**src/rtl/audio_meter_pkg.sv**
```systemverilog
// Shared types and helpers for the audio level meter: FSM states, the
// encoder offset and the saturating sample magnitude.
package audio_meter_pkg;

    typedef enum logic [1:0] {
        IDLE   = 2'd0,
        MAP    = 2'd1,
        UPDATE = 2'd2
    } state_e;

    // Peak bits at or below this position are too quiet to light any LED.
    function automatic int calc_offset(input int sample_w, input int led_n);
        return sample_w - 1 - led_n;
    endfunction

    // |s| clamped to the largest positive value of a w-bit two's complement
    // word, so the most-negative sample reads as full scale.
    function automatic logic [31:0] sat_mag(input logic signed [31:0] s, input int w);
        logic [31:0] lim;
        logic [31:0] a;
        lim = (32'd1 << (w - 1)) - 32'd1;
        a   = s[31] ? 32'(-s) : 32'(s);
        return (a > lim) ? lim : a;
    endfunction

endpackage

```
**src/rtl/audio_level_meter_level_encoder.sv**
```systemverilog
// Combinational log-scale mapping from a peak magnitude to a bar level:
// the position of the highest set bit, shifted down by the offset.
module level_encoder
    import audio_meter_pkg::*;
#(
    parameter int SAMPLE_W = 16,
    parameter int LED_N    = 8,
    localparam int LW      = $clog2(LED_N + 1)
) (
    input  logic [SAMPLE_W-2:0] peak_i,
    output logic [LW-1:0]       level_o
);

    localparam int OFFSET = calc_offset(SAMPLE_W, LED_N);

    // NOTE: every combinational output gets a default before any branch so
    // no path leaves it unassigned, which would infer a latch.
    always_comb begin
        int msb_p1;
        msb_p1 = 0;
        for (int i = 0; i < SAMPLE_W - 1; i++) begin
            if (peak_i[i]) msb_p1 = i + 1;
        end
        level_o = '0;
        if (msb_p1 > OFFSET) level_o = LW'(msb_p1 - OFFSET);
    end

endmodule

```
**src/rtl/audio_level_meter.sv**
```systemverilog
// Windowed peak meter: tracks the peak magnitude of each sample window and
// drives a log-scaled LED bar with peak-hold and one-step-per-window decay.
module audio_level_meter
    import audio_meter_pkg::*;
#(
    parameter int SAMPLE_W     = 16,
    parameter int WINDOW_LOG2  = 11,
    parameter int LED_N        = 8,
    parameter int HOLD_WINDOWS = 4,
    localparam int LW          = $clog2(LED_N + 1)
) (
    input  logic                CLK50MHZ,
    input  logic                reset,
    input  logic                interrupt,
    input  logic [SAMPLE_W-1:0] sample_in,
    output logic [LED_N-1:0]    led_bar,
    output logic [LW-1:0]       level,
    output logic [SAMPLE_W-2:0] peak_out,
    output logic                window_done
);

    localparam int MW = SAMPLE_W - 1;
    localparam int HW = $clog2(HOLD_WINDOWS + 1);
    localparam logic [HW-1:0] HOLD_MAX = HW'(HOLD_WINDOWS);

    logic                   interrupt_q;
    logic [MW-1:0]          running_peak_q;
    logic [MW-1:0]          latched_peak_q;
    logic [WINDOW_LOG2-1:0] sample_cnt_q;
    logic                   pending_q, pending_d;
    state_e                 state_q, state_d;
    logic [LW-1:0]          new_level_q, new_level_d;
    logic [LW-1:0]          level_q, level_d;
    logic [HW-1:0]          hold_cnt_q, hold_cnt_d;
    logic [MW-1:0]          peak_out_q, peak_out_d;
    logic [LED_N-1:0]       led_bar_q, led_bar_d;

    logic          accept;
    logic          win_end;
    logic [MW-1:0] mag;
    logic [MW-1:0] peak_max;
    logic [LW-1:0] enc_level;
    logic [LW-1:0] dec_level;

    // One acceptance per strobe, however long interrupt stays high.
    assign accept   = interrupt && !interrupt_q;
    assign mag      = MW'(sat_mag(32'(signed'(sample_in)), SAMPLE_W));
    assign peak_max = (mag > running_peak_q) ? mag : running_peak_q;
    assign win_end  = accept && (sample_cnt_q == '1);

    level_encoder #(
        .SAMPLE_W (SAMPLE_W),
        .LED_N    (LED_N)
    ) u_level_encoder (
        .peak_i  (latched_peak_q),
        .level_o (enc_level)
    );

    // NOTE: registers update with non-blocking assignments so every flop
    // samples pre-edge values regardless of statement order.
    always_ff @(posedge CLK50MHZ) begin
        if (reset) begin
            interrupt_q    <= 1'b0;
            running_peak_q <= '0;
            latched_peak_q <= '0;
            sample_cnt_q   <= '0;
        end else begin
            interrupt_q <= interrupt;
            if (accept) begin
                if (win_end) begin
                    latched_peak_q <= peak_max;
                    running_peak_q <= '0;
                    sample_cnt_q   <= '0;
                end else begin
                    running_peak_q <= peak_max;
                    sample_cnt_q   <= sample_cnt_q + 1'b1;
                end
            end
        end
    end

    assign dec_level = level_q - 1'b1;

    always_comb begin
        state_d     = state_q;
        pending_d   = pending_q;
        new_level_d = new_level_q;
        level_d     = level_q;
        hold_cnt_d  = hold_cnt_q;
        peak_out_d  = peak_out_q;
        window_done = 1'b0;

        // A window end seen while busy is remembered and serviced from IDLE.
        if (state_q == IDLE) begin
            pending_d = 1'b0;
        end else if (win_end) begin
            pending_d = 1'b1;
        end

        case (state_q)
            IDLE: begin
                if (win_end || pending_q) state_d = MAP;
            end
            MAP: begin
                new_level_d = enc_level;
                state_d     = UPDATE;
            end
            UPDATE: begin
                window_done = 1'b1;
                peak_out_d  = latched_peak_q;
                if (new_level_q >= level_q) begin
                    level_d    = new_level_q;
                    hold_cnt_d = '0;
                end else if (hold_cnt_q < HOLD_MAX) begin
                    hold_cnt_d = hold_cnt_q + 1'b1;
                end else begin
                    level_d = (dec_level > new_level_q) ? dec_level : new_level_q;
                end
                state_d = IDLE;
            end
            default: state_d = IDLE;
        endcase

        for (int i = 0; i < LED_N; i++) begin
            led_bar_d[i] = (int'(level_d) > i);
        end
    end

    always_ff @(posedge CLK50MHZ) begin
        if (reset) begin
            state_q     <= IDLE;
            pending_q   <= 1'b0;
            new_level_q <= '0;
            level_q     <= '0;
            hold_cnt_q  <= '0;
            peak_out_q  <= '0;
            led_bar_q   <= '0;
        end else begin
            state_q     <= state_d;
            pending_q   <= pending_d;
            new_level_q <= new_level_d;
            level_q     <= level_d;
            hold_cnt_q  <= hold_cnt_d;
            peak_out_q  <= peak_out_d;
            led_bar_q   <= led_bar_d;
        end
    end

    assign level    = level_q;
    assign led_bar  = led_bar_q;
    assign peak_out = peak_out_q;

endmodule

```
**config.mk**
```make
export PLATFORM = asap7
export DESIGN_NAME = audio_level_meter
export DESIGN_NICKNAME = d
export VERILOG_FILES = /design/src/rtl/audio_meter_pkg.sv /design/src/rtl/audio_level_meter_level_encoder.sv /design/src/rtl/audio_level_meter.sv
export SDC_FILE = /design/constraint.sdc
export NUM_CORES = 1
export LEC_CHECK = 0
export BUFFER_PORTS_ARGS = -buffer_cell BUFx2_ASAP7_75t_R
export CORE_MARGIN = 1.5
export CORE_UTILIZATION = 40
export CORNER = WC
export DETAILED_ROUTE_END_ITERATION = 8
export PLACE_DENSITY = 0.72
export SLEW_MARGIN = 20
export SYNTH_ARGS = -nofsm -noshare
export SYNTH_HDL_FRONTEND = slang
export SYNTH_SLANG_ARGS = --single-unit
```
**constraint.sdc**
```tcl
# times in ps, capacitances in fF
create_clock -name CLK50MHZ -period 627 [get_ports CLK50MHZ]
set_clock_uncertainty 5 [all_clocks]
set_input_delay 31.35 -clock CLK50MHZ [delete_from_list [all_inputs] [get_ports CLK50MHZ]]
set_output_delay 31.35 -clock CLK50MHZ [all_outputs]
set_load 2 [all_outputs]
```
# After elaboration in Yosys (flattened, before gate mapping)
# Index checks and enable logic that the tools add are counted.
# totals
output_inout_bits,28
ff_bits,79
input_bits,19
wordCells,73
# classes
mux,30
n_eq_ne,4
addsub,5
n_reduce_logical,9
n_lt_le_gt_ge,14
# ops
op,n
two-way mux 4 bit,13
two-way mux 15 bit,3
> comparator 32 x 15 -> 1 bit (second input constant),1
two-way mux 32 bit,1
negation 16 -> 32 bit,1
> comparator 4 x 3 -> 1 bit (second input constant),5
two-way mux 3 bit,6
> comparator 15 bit,1
adder 11 x 1 -> 11 bit (second input constant),1
== test 11 bit (second input constant),1
two-way mux 11 bit,1
> comparator 4 x 1 -> 1 bit (second input constant),2
> comparator 4 x 2 -> 1 bit (second input constant),2
two-way mux 2 bit,3
greater-or-equal comparator 4 bit,1
> comparator 4 bit,1
case mux 2 bit (2 select lines),1
AND reduction 2 bit,2
subtractor 4 x 1 -> 4 bit (second input constant),1
subtractor 4 x 3 -> 4 bit (second input constant),1
adder 3 x 1 -> 3 bit (second input constant),1
< comparator 3 bit (second input constant),1
== test 2 x 1 -> 1 bit (second input constant),1
== test 2 bit (second input constant),1
other kinds (8),10

# Depth between registers and ports, before layout
# Gate-level depths: netlist of run 1.
# depth
depth_word,17
ltp_mapped,14
depth_no_buf,11

# By module
# Synthesis of run 1 repeated with hierarchy kept, for this count alone.
# unflattened
cells_unflattened,628
hier_area_um2,75.772
# by_module_without_submodules
module,seq_area_each_um2,instances,cells_each,area_per_inst_um2
audio_level_meter,22.745,1,590,71.894
level_encoder,0.000,1,38,3.878

# Least setup slack after synthesis of run 1
# OpenSTA, ideal clock, no wires.
# synth_timing
path_kind,in2reg
startpoint,input port sample_in[0]
endpoint,register running_peak_q[7]
t_required_ps,592.1
n_path_buf,3
arrival_time_ps,640.9
setup_slack_ps,-48.8
setup_ps,29.9
cell_stages,13
cell_sequence,BUFx6f > OR4x1 > BUFx6f > OR3x1 > OA211x2 > AO221x1 > MAJx2 > AO21x1 > AOI211x1 > NOR3x2 > BUFx6f > OR4x1 > NAND3x1
# synth_via
elab_chain_cells,7
# synth_lines
element,line,rtl
from (decl),audio_level_meter.sv:15,"input logic [SAMPLE_W-1:0] sample_in,"
negation 16 -> 32 bit,audio_meter_pkg.sv:22,a = s[31] ? 32'(-s) : 32'(s);
two-way mux 32 bit (*),audio_meter_pkg.sv:22,
> comparator 32 x 15 -> 1 bit,audio_meter_pkg.sv:23,return (a > lim) ? lim : a;
two-way mux 15 bit (*),audio_meter_pkg.sv:23,
> comparator 15 bit,audio_level_meter.sv:48,assign peak_max = (mag > running_peak_q) ? mag : running_peak_q;
two-way mux 15 bit (*),audio_level_meter.sv:48,
two-way mux 15 bit (*),audio_level_meter.sv:70,if (win_end) begin
to (signal assigned),audio_level_meter.sv:75,running_peak_q <= peak_max;
to (decl),audio_level_meter.sv:27,logic [MW-1:0] running_peak_q;
# Mark *: on every way between the ends. The rest lies on a longest branch, timed or not.
# A chain may end at the register's enable or synchronous reset.

# Worst setup path in the final report of run 1
# layout_timing
startpoint,register interrupt_q
endpoint,register latched_peak_q[0]
# layout_via
elab_chain_cells,4
# layout_lines
element,line,rtl
from (decl),audio_level_meter.sv:26,logic interrupt_q;
from (signal assigned),audio_level_meter.sv:68,interrupt_q <= interrupt;
logical NOT 1 bit (*),audio_level_meter.sv:46,assign accept = interrupt && !interrupt_q;
logical AND 1 bit (*),audio_level_meter.sv:46,
logical AND 1 bit,audio_level_meter.sv:49,assign win_end = accept && (sample_cnt_q == '1);
AND reduction 2 bit (no source line) (*),n/a,
to (signal assigned),audio_level_meter.sv:71,latched_peak_q <= peak_max;
to (decl),audio_level_meter.sv:28,logic [MW-1:0] latched_peak_q;
# Marks and branches as above.

==> results.txt, run 1 <==
HPWL after detailed placement: 1.15 mm
Transition at the pin with the smallest max-transition slack: 215 ps
Post-synthesis sequential element count: 78
Crit path kind: flip-flop to flip-flop
Standard cell core area: 179 um^2
Synthesis-to-finish area growth: 13.9%
Crit path capture type: flip-flop
Post-Syn Area per Cell: 0.120 um^2
Path class of the lowest-slack min-delay path: input port to flip-flop
Critical path, cell by cell: NAND2x2 -> OR3x1 -> OR2x2 -> OR3x1 -> OR3x1 -> OR3x2 -> OR3x2 -> BUFx10 -> OR4x1 -> NAND3x1
1st-pass router iterations: 4
Post-layout nets: 711
Biggest fanout along the worst timing path: 6
Worst path required time: 693 ps
Max-cap violation count: 0
Category of cells accounting for the largest share of critical-path delay: simple AND/OR/NAND/NOR gates
Die height: 16.5 um
Ratio of routed vias to standard cells: 7.19
Later-pin clock latency in the skew report: 94 ps
Unrepaired setup endpoints after global routing: no
Leakage: 1100 nW
Layout Utilization: 0.468
Arrival @ worst endpoint: 676 ps
Slew Limit Fails: 0
Highest ir drop seen on vdd: 1.13 mV
Number of levels the H-tree was split into: 3
WL/cell: 1.90 um
Routed via count: 5720
Final Cycle Share: 0.973
Synthesized instance count: 609
Critical path's slowest cell: DFFHQNx1
Routed M2 length: 587 um
Overall die width: 16.5 um
Routed length on M4: 111 um
Fraction of layout cells with a size suffix above 1: 0.386
CTS root buf: BUFx4
GPL Wtd Cong: 0.568
Sink Count: 78
Run status: complete, no violations
Post-DRT Antenna Nets: 0
Post-synth cell types: 38
Global Route Usage Sum: 0.0645
Num CTS Buffers: 9
Maximum cell stage delay along the critical path: 92 ps
# port buffers: 46
First-pass GRT wire length: 2.44 mm
Final number of setup-violating endpoints: 0
Maximum number of pins on one net before global-route repair: 47
Synthesized net count: 628
Number of DRC violations after detailed routing: 0
Worst Path Buf+Inv: 1
Achievable clock frequency: 1640 MHz
Final Total Pwr: 0.254 mW
Clock tree from TritonCTS: done
Post-Route WL: 1.51 mm
1st-iter DRT viols: 150
Final hold violation count: 0
I/O pin total: 47
Area of the mapped netlist: 73.4 um^2
Final min period: 610 ps
Antenna diode count: 0
Power density over the cells: 3040 nW/um^2
Effective utilization at floorplan: 0.411
Clock transition time at the flip-flop clock pins of the worst setup and hold paths: 38 ps
Site row count: 49
Launching element type of the critical path: flip-flop
Number of global-route vias before repair: 5299
Global route total overflow: 0
Post-synthesis sequential area ratio: 0.310
Maximum buffer depth of the clock tree: 2
Slew margin rel.: 0.328
Top cell by count, worst path: OR3x1
Synth Warn #: 1
Length of routed M3 wiring: 785 um
Floorplan die area: 274 um^2
tightest hold or removal path, cell delays in order:
cell	delay, ps
BUFx2	23
INVx2	42
AND4x1	40
repair_timing:
item,CTS,global route
hold endpoints to repair,1,0
hold buffers,2,0
setup buffers,0,3
setup endpoints to repair,0,12
resized for setup,0,5
per-layer routing:
layer  part of all wire  GRT usage
M4                0.073     0.0177
M3                 0.52      0.137
M6                    0          0
M7                    0          0
M5                0.018     0.0111
M2                 0.39      0.145
logic make-up after synthesis:
kind of cell,Yosys count,synth area share
AO/OA/AOI/OAI,136,0.231
XOR/XNOR,20,0.0437
buffers and inverters,132,0.107
adder cells (fa/ha/maj),5,0.00894
flip-flops,78,0.310
AND/OR/NAND/NOR,238,0.300
cell usage after synthesis (all sizes together):
cell type,n,area share
AND2,25,0.030
AND3,52,0.062
AND4,10,0.014
AND5,3,0.0048
AO21,25,0.030
AO22,6,0.011
AO221,25,0.050
AO222,1,0.0024
AO32,2,0.0032
AOI21,9,0.014
AOI211,1,0.0024
AOI22,2,0.0040
AOI221,4,0.011
BUF,57,0.062
DFFHQN,78,0.31
INV,75,0.045
MAJ,5,0.0089
NAND2,37,0.044
NAND3,4,0.0087
NOR2,38,0.045
NOR3,4,0.011
OA21,14,0.019
OA211,26,0.041
OA22,7,0.014
OA31,4,0.012
OAI21,10,0.016
OR2,13,0.016
OR3,40,0.048
OR4,10,0.014
OR5,2,0.0032
XNOR2,10,0.022
XOR2,10,0.022
report_power, final:
group          internal, mW  switching, mW  leakage [nW]
logic                0.0261         0.0253           866
clock network        0.0364         0.0410          31.1
registers             0.120        0.00403           199
total                 0.183         0.0703          1100
state kept, by name, summed over array words and instances, names as in the netlist, 2 cells and up:
name and flops:
peak_out 15, led_bar 7, level 4, state_q 2, latched_peak_q 15, hold_cnt_q 3
sample_cnt_q 11, new_level_q 4, running_peak_q 15
area by class of cell:
cell class	instances	area (um^2)
Fill cell	859	95.0
Multi-Input combinational cell	399	42.9
Sequential cell	78	22.7
Clock buffer	13	1.52
Tap cell	98	2.86
Inverter	75	3.30
Clock inverter	3	0.292
Timing Repair Buffer	129	10.0
worst paths after layout:
path	cells past startpoint	start	endpoint	slack (ps)
worst max-delay path	10	interrupt_q	latched_peak_q[0]	17
worst min register to register	2	sample_cnt_q[2]	sample_cnt_q[2]	91
worst min-delay path	3	reset	latched_peak_q[6]	21
worst max register to register	10	interrupt_q	latched_peak_q[0]	17
cells in the final DEF, fill, tap and decap left out, types with 5 or more instances in the layout:
master    instances
BUFx2           113
XOR2x2           10
OA211x2          26
AO21x1           25
OA21x2           14
NAND2x1          36
AND3x1           52
AO22x1            6
DFFHQNx1         78
OAI21x1          10
BUFx4            11
MAJx2             5
BUFx3            10
AND4x1            9
NOR2x1           38
AOI21x1           9
OR2x2            13
OA22x2            7
AO221x1          22
OR3x1            38
XNOR2x2          10
INVx1            74
OR4x1            10
AND2x2           25
per-stage QoR:
step	TNS, ps	setup slack [ps]	cell area, um^2	hold WS (ps)	instances
finish	0	17.0	83.6	21.4	795
global route	0	2.26	83.6	16.2	795
CTS	0	3.16	82.9	13.9	789
detailed placement	-1227	-52.7	81.0	71.4	771
global placement	-902	-43.0	81.0	71.0	771
floorplan	-858	-41.4	74.1	37.3	609
Power figures use the tool's default switching activity.
==> inputs of run 2 (changes only) <==
==> constraint.sdc (replaced) <==
# times in ps, capacitances in fF
create_clock -name CLK50MHZ -period 627 [get_ports CLK50MHZ]
set_clock_uncertainty 5 [all_clocks]
set_input_delay 0 -clock CLK50MHZ [delete_from_list [all_inputs] [get_ports CLK50MHZ]]
set_output_delay 0 -clock CLK50MHZ [all_outputs]
set_load 2 [all_outputs]
==> run 2 against run 1 <==
  * Setup slack got worse by 1.1 ps
  * Critical endpoint is now running_peak_q[11]
  * Cell count decreased by 1.4%
  * Non-clock buffer count decreased by 10
==> results.txt, run 2 (synthesized netlist as in run 1, its figures left out) <==
WHS: 11.2 ps (-10.2 ps)
Crit path capture type: flip-flop
I/O pin total: 47 (unchanged)
Maximum cell stage delay along the critical path: 92 ps (about the same)
Final cell area excluding filler cells: 82.8 um^2 (-0.98%)
Crit path kind: flip-flop to flip-flop
Unrepaired setup endpoints after global routing: no
Power density over the cells: 2990 nW/um^2 (-1.7%)
Post-Route WL: 1.49 mm (-1.4%)
Final number of setup-violating endpoints: 0 (unchanged)
Final Cycle Share: 0.975 (+0.00183)
Biggest fanout along the worst timing path: 23 (+17)
1st-iter DRT viols: 221 (+47%)
Crit path setup slack, layout: 15.9 ps (-1.15 ps)
Slew Limit Fails: 0 (unchanged)
Maximum buffer depth of the clock tree: 2 (unchanged)
Critical hold path startpoint: reset
Arrival @ worst endpoint: 695 ps (+19 ps)
CTS root buf: BUFx4
Most common library cell in the layout ignoring fill and taps: BUFx2
Site row count: 49 (unchanged)
Transition at the pin with the smallest max-transition slack: 203 ps (-12.2 ps)
Ratio of routed vias to standard cells: 7.10 (-1.3%)
Global Route Usage Sum: 0.0632 (-0.00132)
Num CTS Buffers: 9 (unchanged)
Effective utilization at floorplan: 0.411 (unchanged)
Placement Cell Area: 80.2 um^2 (-0.95%)
Path class of the lowest-slack min-delay path: input port to flip-flop
Post-Place Worst Slack: -25.2 ps (+27.5 ps)
WL/cell: 1.90 um (about the same)
Max-cap violation count: 0 (unchanged)
Run status: complete, no violations
Leakage: 1080 nW (-1.1%)
First-pass GRT wire length: 2.37 mm (-2.5%)
Post-layout nets: 701 (-1.4%)
Overall die width: 16.5 um (unchanged)
Final hold violation count: 0 (unchanged)
Global route total overflow: 0 (unchanged)
Source of the critical timing path: interrupt_q
Slew margin rel.: 0.367 (+0.0381)
Number of DRC violations after detailed routing: 0 (unchanged)
Maximum number of pins on one net before global-route repair: 47 (unchanged)
Routed via count: 5570 (-2.6%)
Launching element type of the critical path: flip-flop
Final min period: 611 ps (+1.15 ps)
Post-DRT Antenna Nets: 0 (unchanged)
Later-pin clock latency in the skew report: 95 ps (about the same)
Die height: 16.5 um (unchanged)
Sink Count: 78 (unchanged)
Most used cells in the layout excluding fill and tap cells: 103 x BUFx2, 78 x DFFHQNx1, 74 x INVx1
Clock tree from TritonCTS: done
Floorplan die area: 274 um^2 (unchanged)
Clock transition time at the flip-flop clock pins of the worst setup and hold paths: 36 ps (-3 ps)
Layout Utilization: 0.463 (-0.00457)
HPWL after detailed placement: 1.14 mm (-1.4%)
Critical path's slowest cell: DFFHQNx1
Number of levels the H-tree was split into: 3 (unchanged)
Highest ir drop seen on vdd: 0.921 mV (-19%)
Worst path required time: 711 ps (+18 ps)
Critical path, cell by cell: NAND2x2 -> OR3x1 -> OR2x2 -> OR3x1 -> OR3x1 -> OR3x1 -> OR3x1 -> BUFx4 -> AND4x1 -> AO221x1
Synthesis-to-finish area growth: 12.8%
Fraction of layout cells with a size suffix above 1: 0.373 (-0.0128)
Achievable clock frequency: 1640 MHz (-0.19%)
Standard cell core area: 179 um^2 (unchanged)
1st-pass router iterations: 4 (unchanged)
Reg2reg start: interrupt_q
GPL Wtd Cong: 0.576 (+1.5%)
# port buffers: 46 (unchanged)
Antenna diode count: 0 (unchanged)
Top cell by count, worst path: OR3x1
Number of global-route vias before repair: 5136 (-3.1%)
Flop2flop setup slack: 16 ps (about the same)
[run 2: cell types whose count changed in the layout (fill, tap and decap cells not counted), moves of 2 or more]
| cell | before | now |
|---|---|---|
| BUFx2 | 113 | 103 |
| BUFx3 | 10 | 6 |
| BUFx6f | 3 | 6 |
| OR3x1 | 38 | 40 |
| OR3x2 | 2 | 0 |
[run 2: critical path: cells and delay by family (launching register included)]
family / cells / cell delay (ps)
buf+inv: 1 / 75
compound gates: 1 / 46
flops: 1 / 92
simple gates: 8 / 386
[run 2: final cells by class]
cell class | instances | area (um^2)
inverters | 75 | 3.30
well taps | 98 | 2.86
repair buffers | 119 | 9.42
fillers | 885 | 95.8
clock buffers | 11 | 1.24
multi-input cells | 399 | 42.8
flip-flops and latches | 78 | 22.7
clock inverters | 4 | 0.365
[run 2: power breakdown]
part	leakage, nW	internal, mW	switching (mW)	total [mW]
registers	199	0.120	0.00386	0.124
clock network	27.0	0.0306	0.0414	0.0719
logic	858	0.0252	0.0252	0.0513
[run 2: worst paths after layout]
kind / to / depth (start not counted)
setup reg to reg: running_peak_q[11] / 10
setup / recovery: running_peak_q[11] / 10
hold reg to reg: state_q[0] / 2
hold / removal: sample_cnt_q[4] / 4
[run 2: through the flow]
stage	power, mW	TNS (ps)	std cells
2_1_floorplan	0.171	-286	609
3_3_place_gp	0.179	-170	760
3_5_place_dp	0.180	-448	760
4_1_cts	0.248	0	779
5_1_grt	0.254	0	784
6_report	0.248	0	784
[run 2: what timing repair did]
item                                    in CTS  in global routing
setup buffers                                0                  2
gates resized for setup                      1                  5
cloned                                       0                  3
hold endpoints to repair                    14                  0
endpoints found under the setup margin       1                  4
pin swaps                                    1                  3
hold buffers                                 4                  0
[run 2: per-layer routing]
metal,vias to the layer above,wire length [um],GRT usage
M7,-,0,0
M6,0,0,0
M4,50,120,0.0161
M2,2962,575,0.143
M3,309,760,0.131
M1,2249,-,-
M5,0,34,0.0153
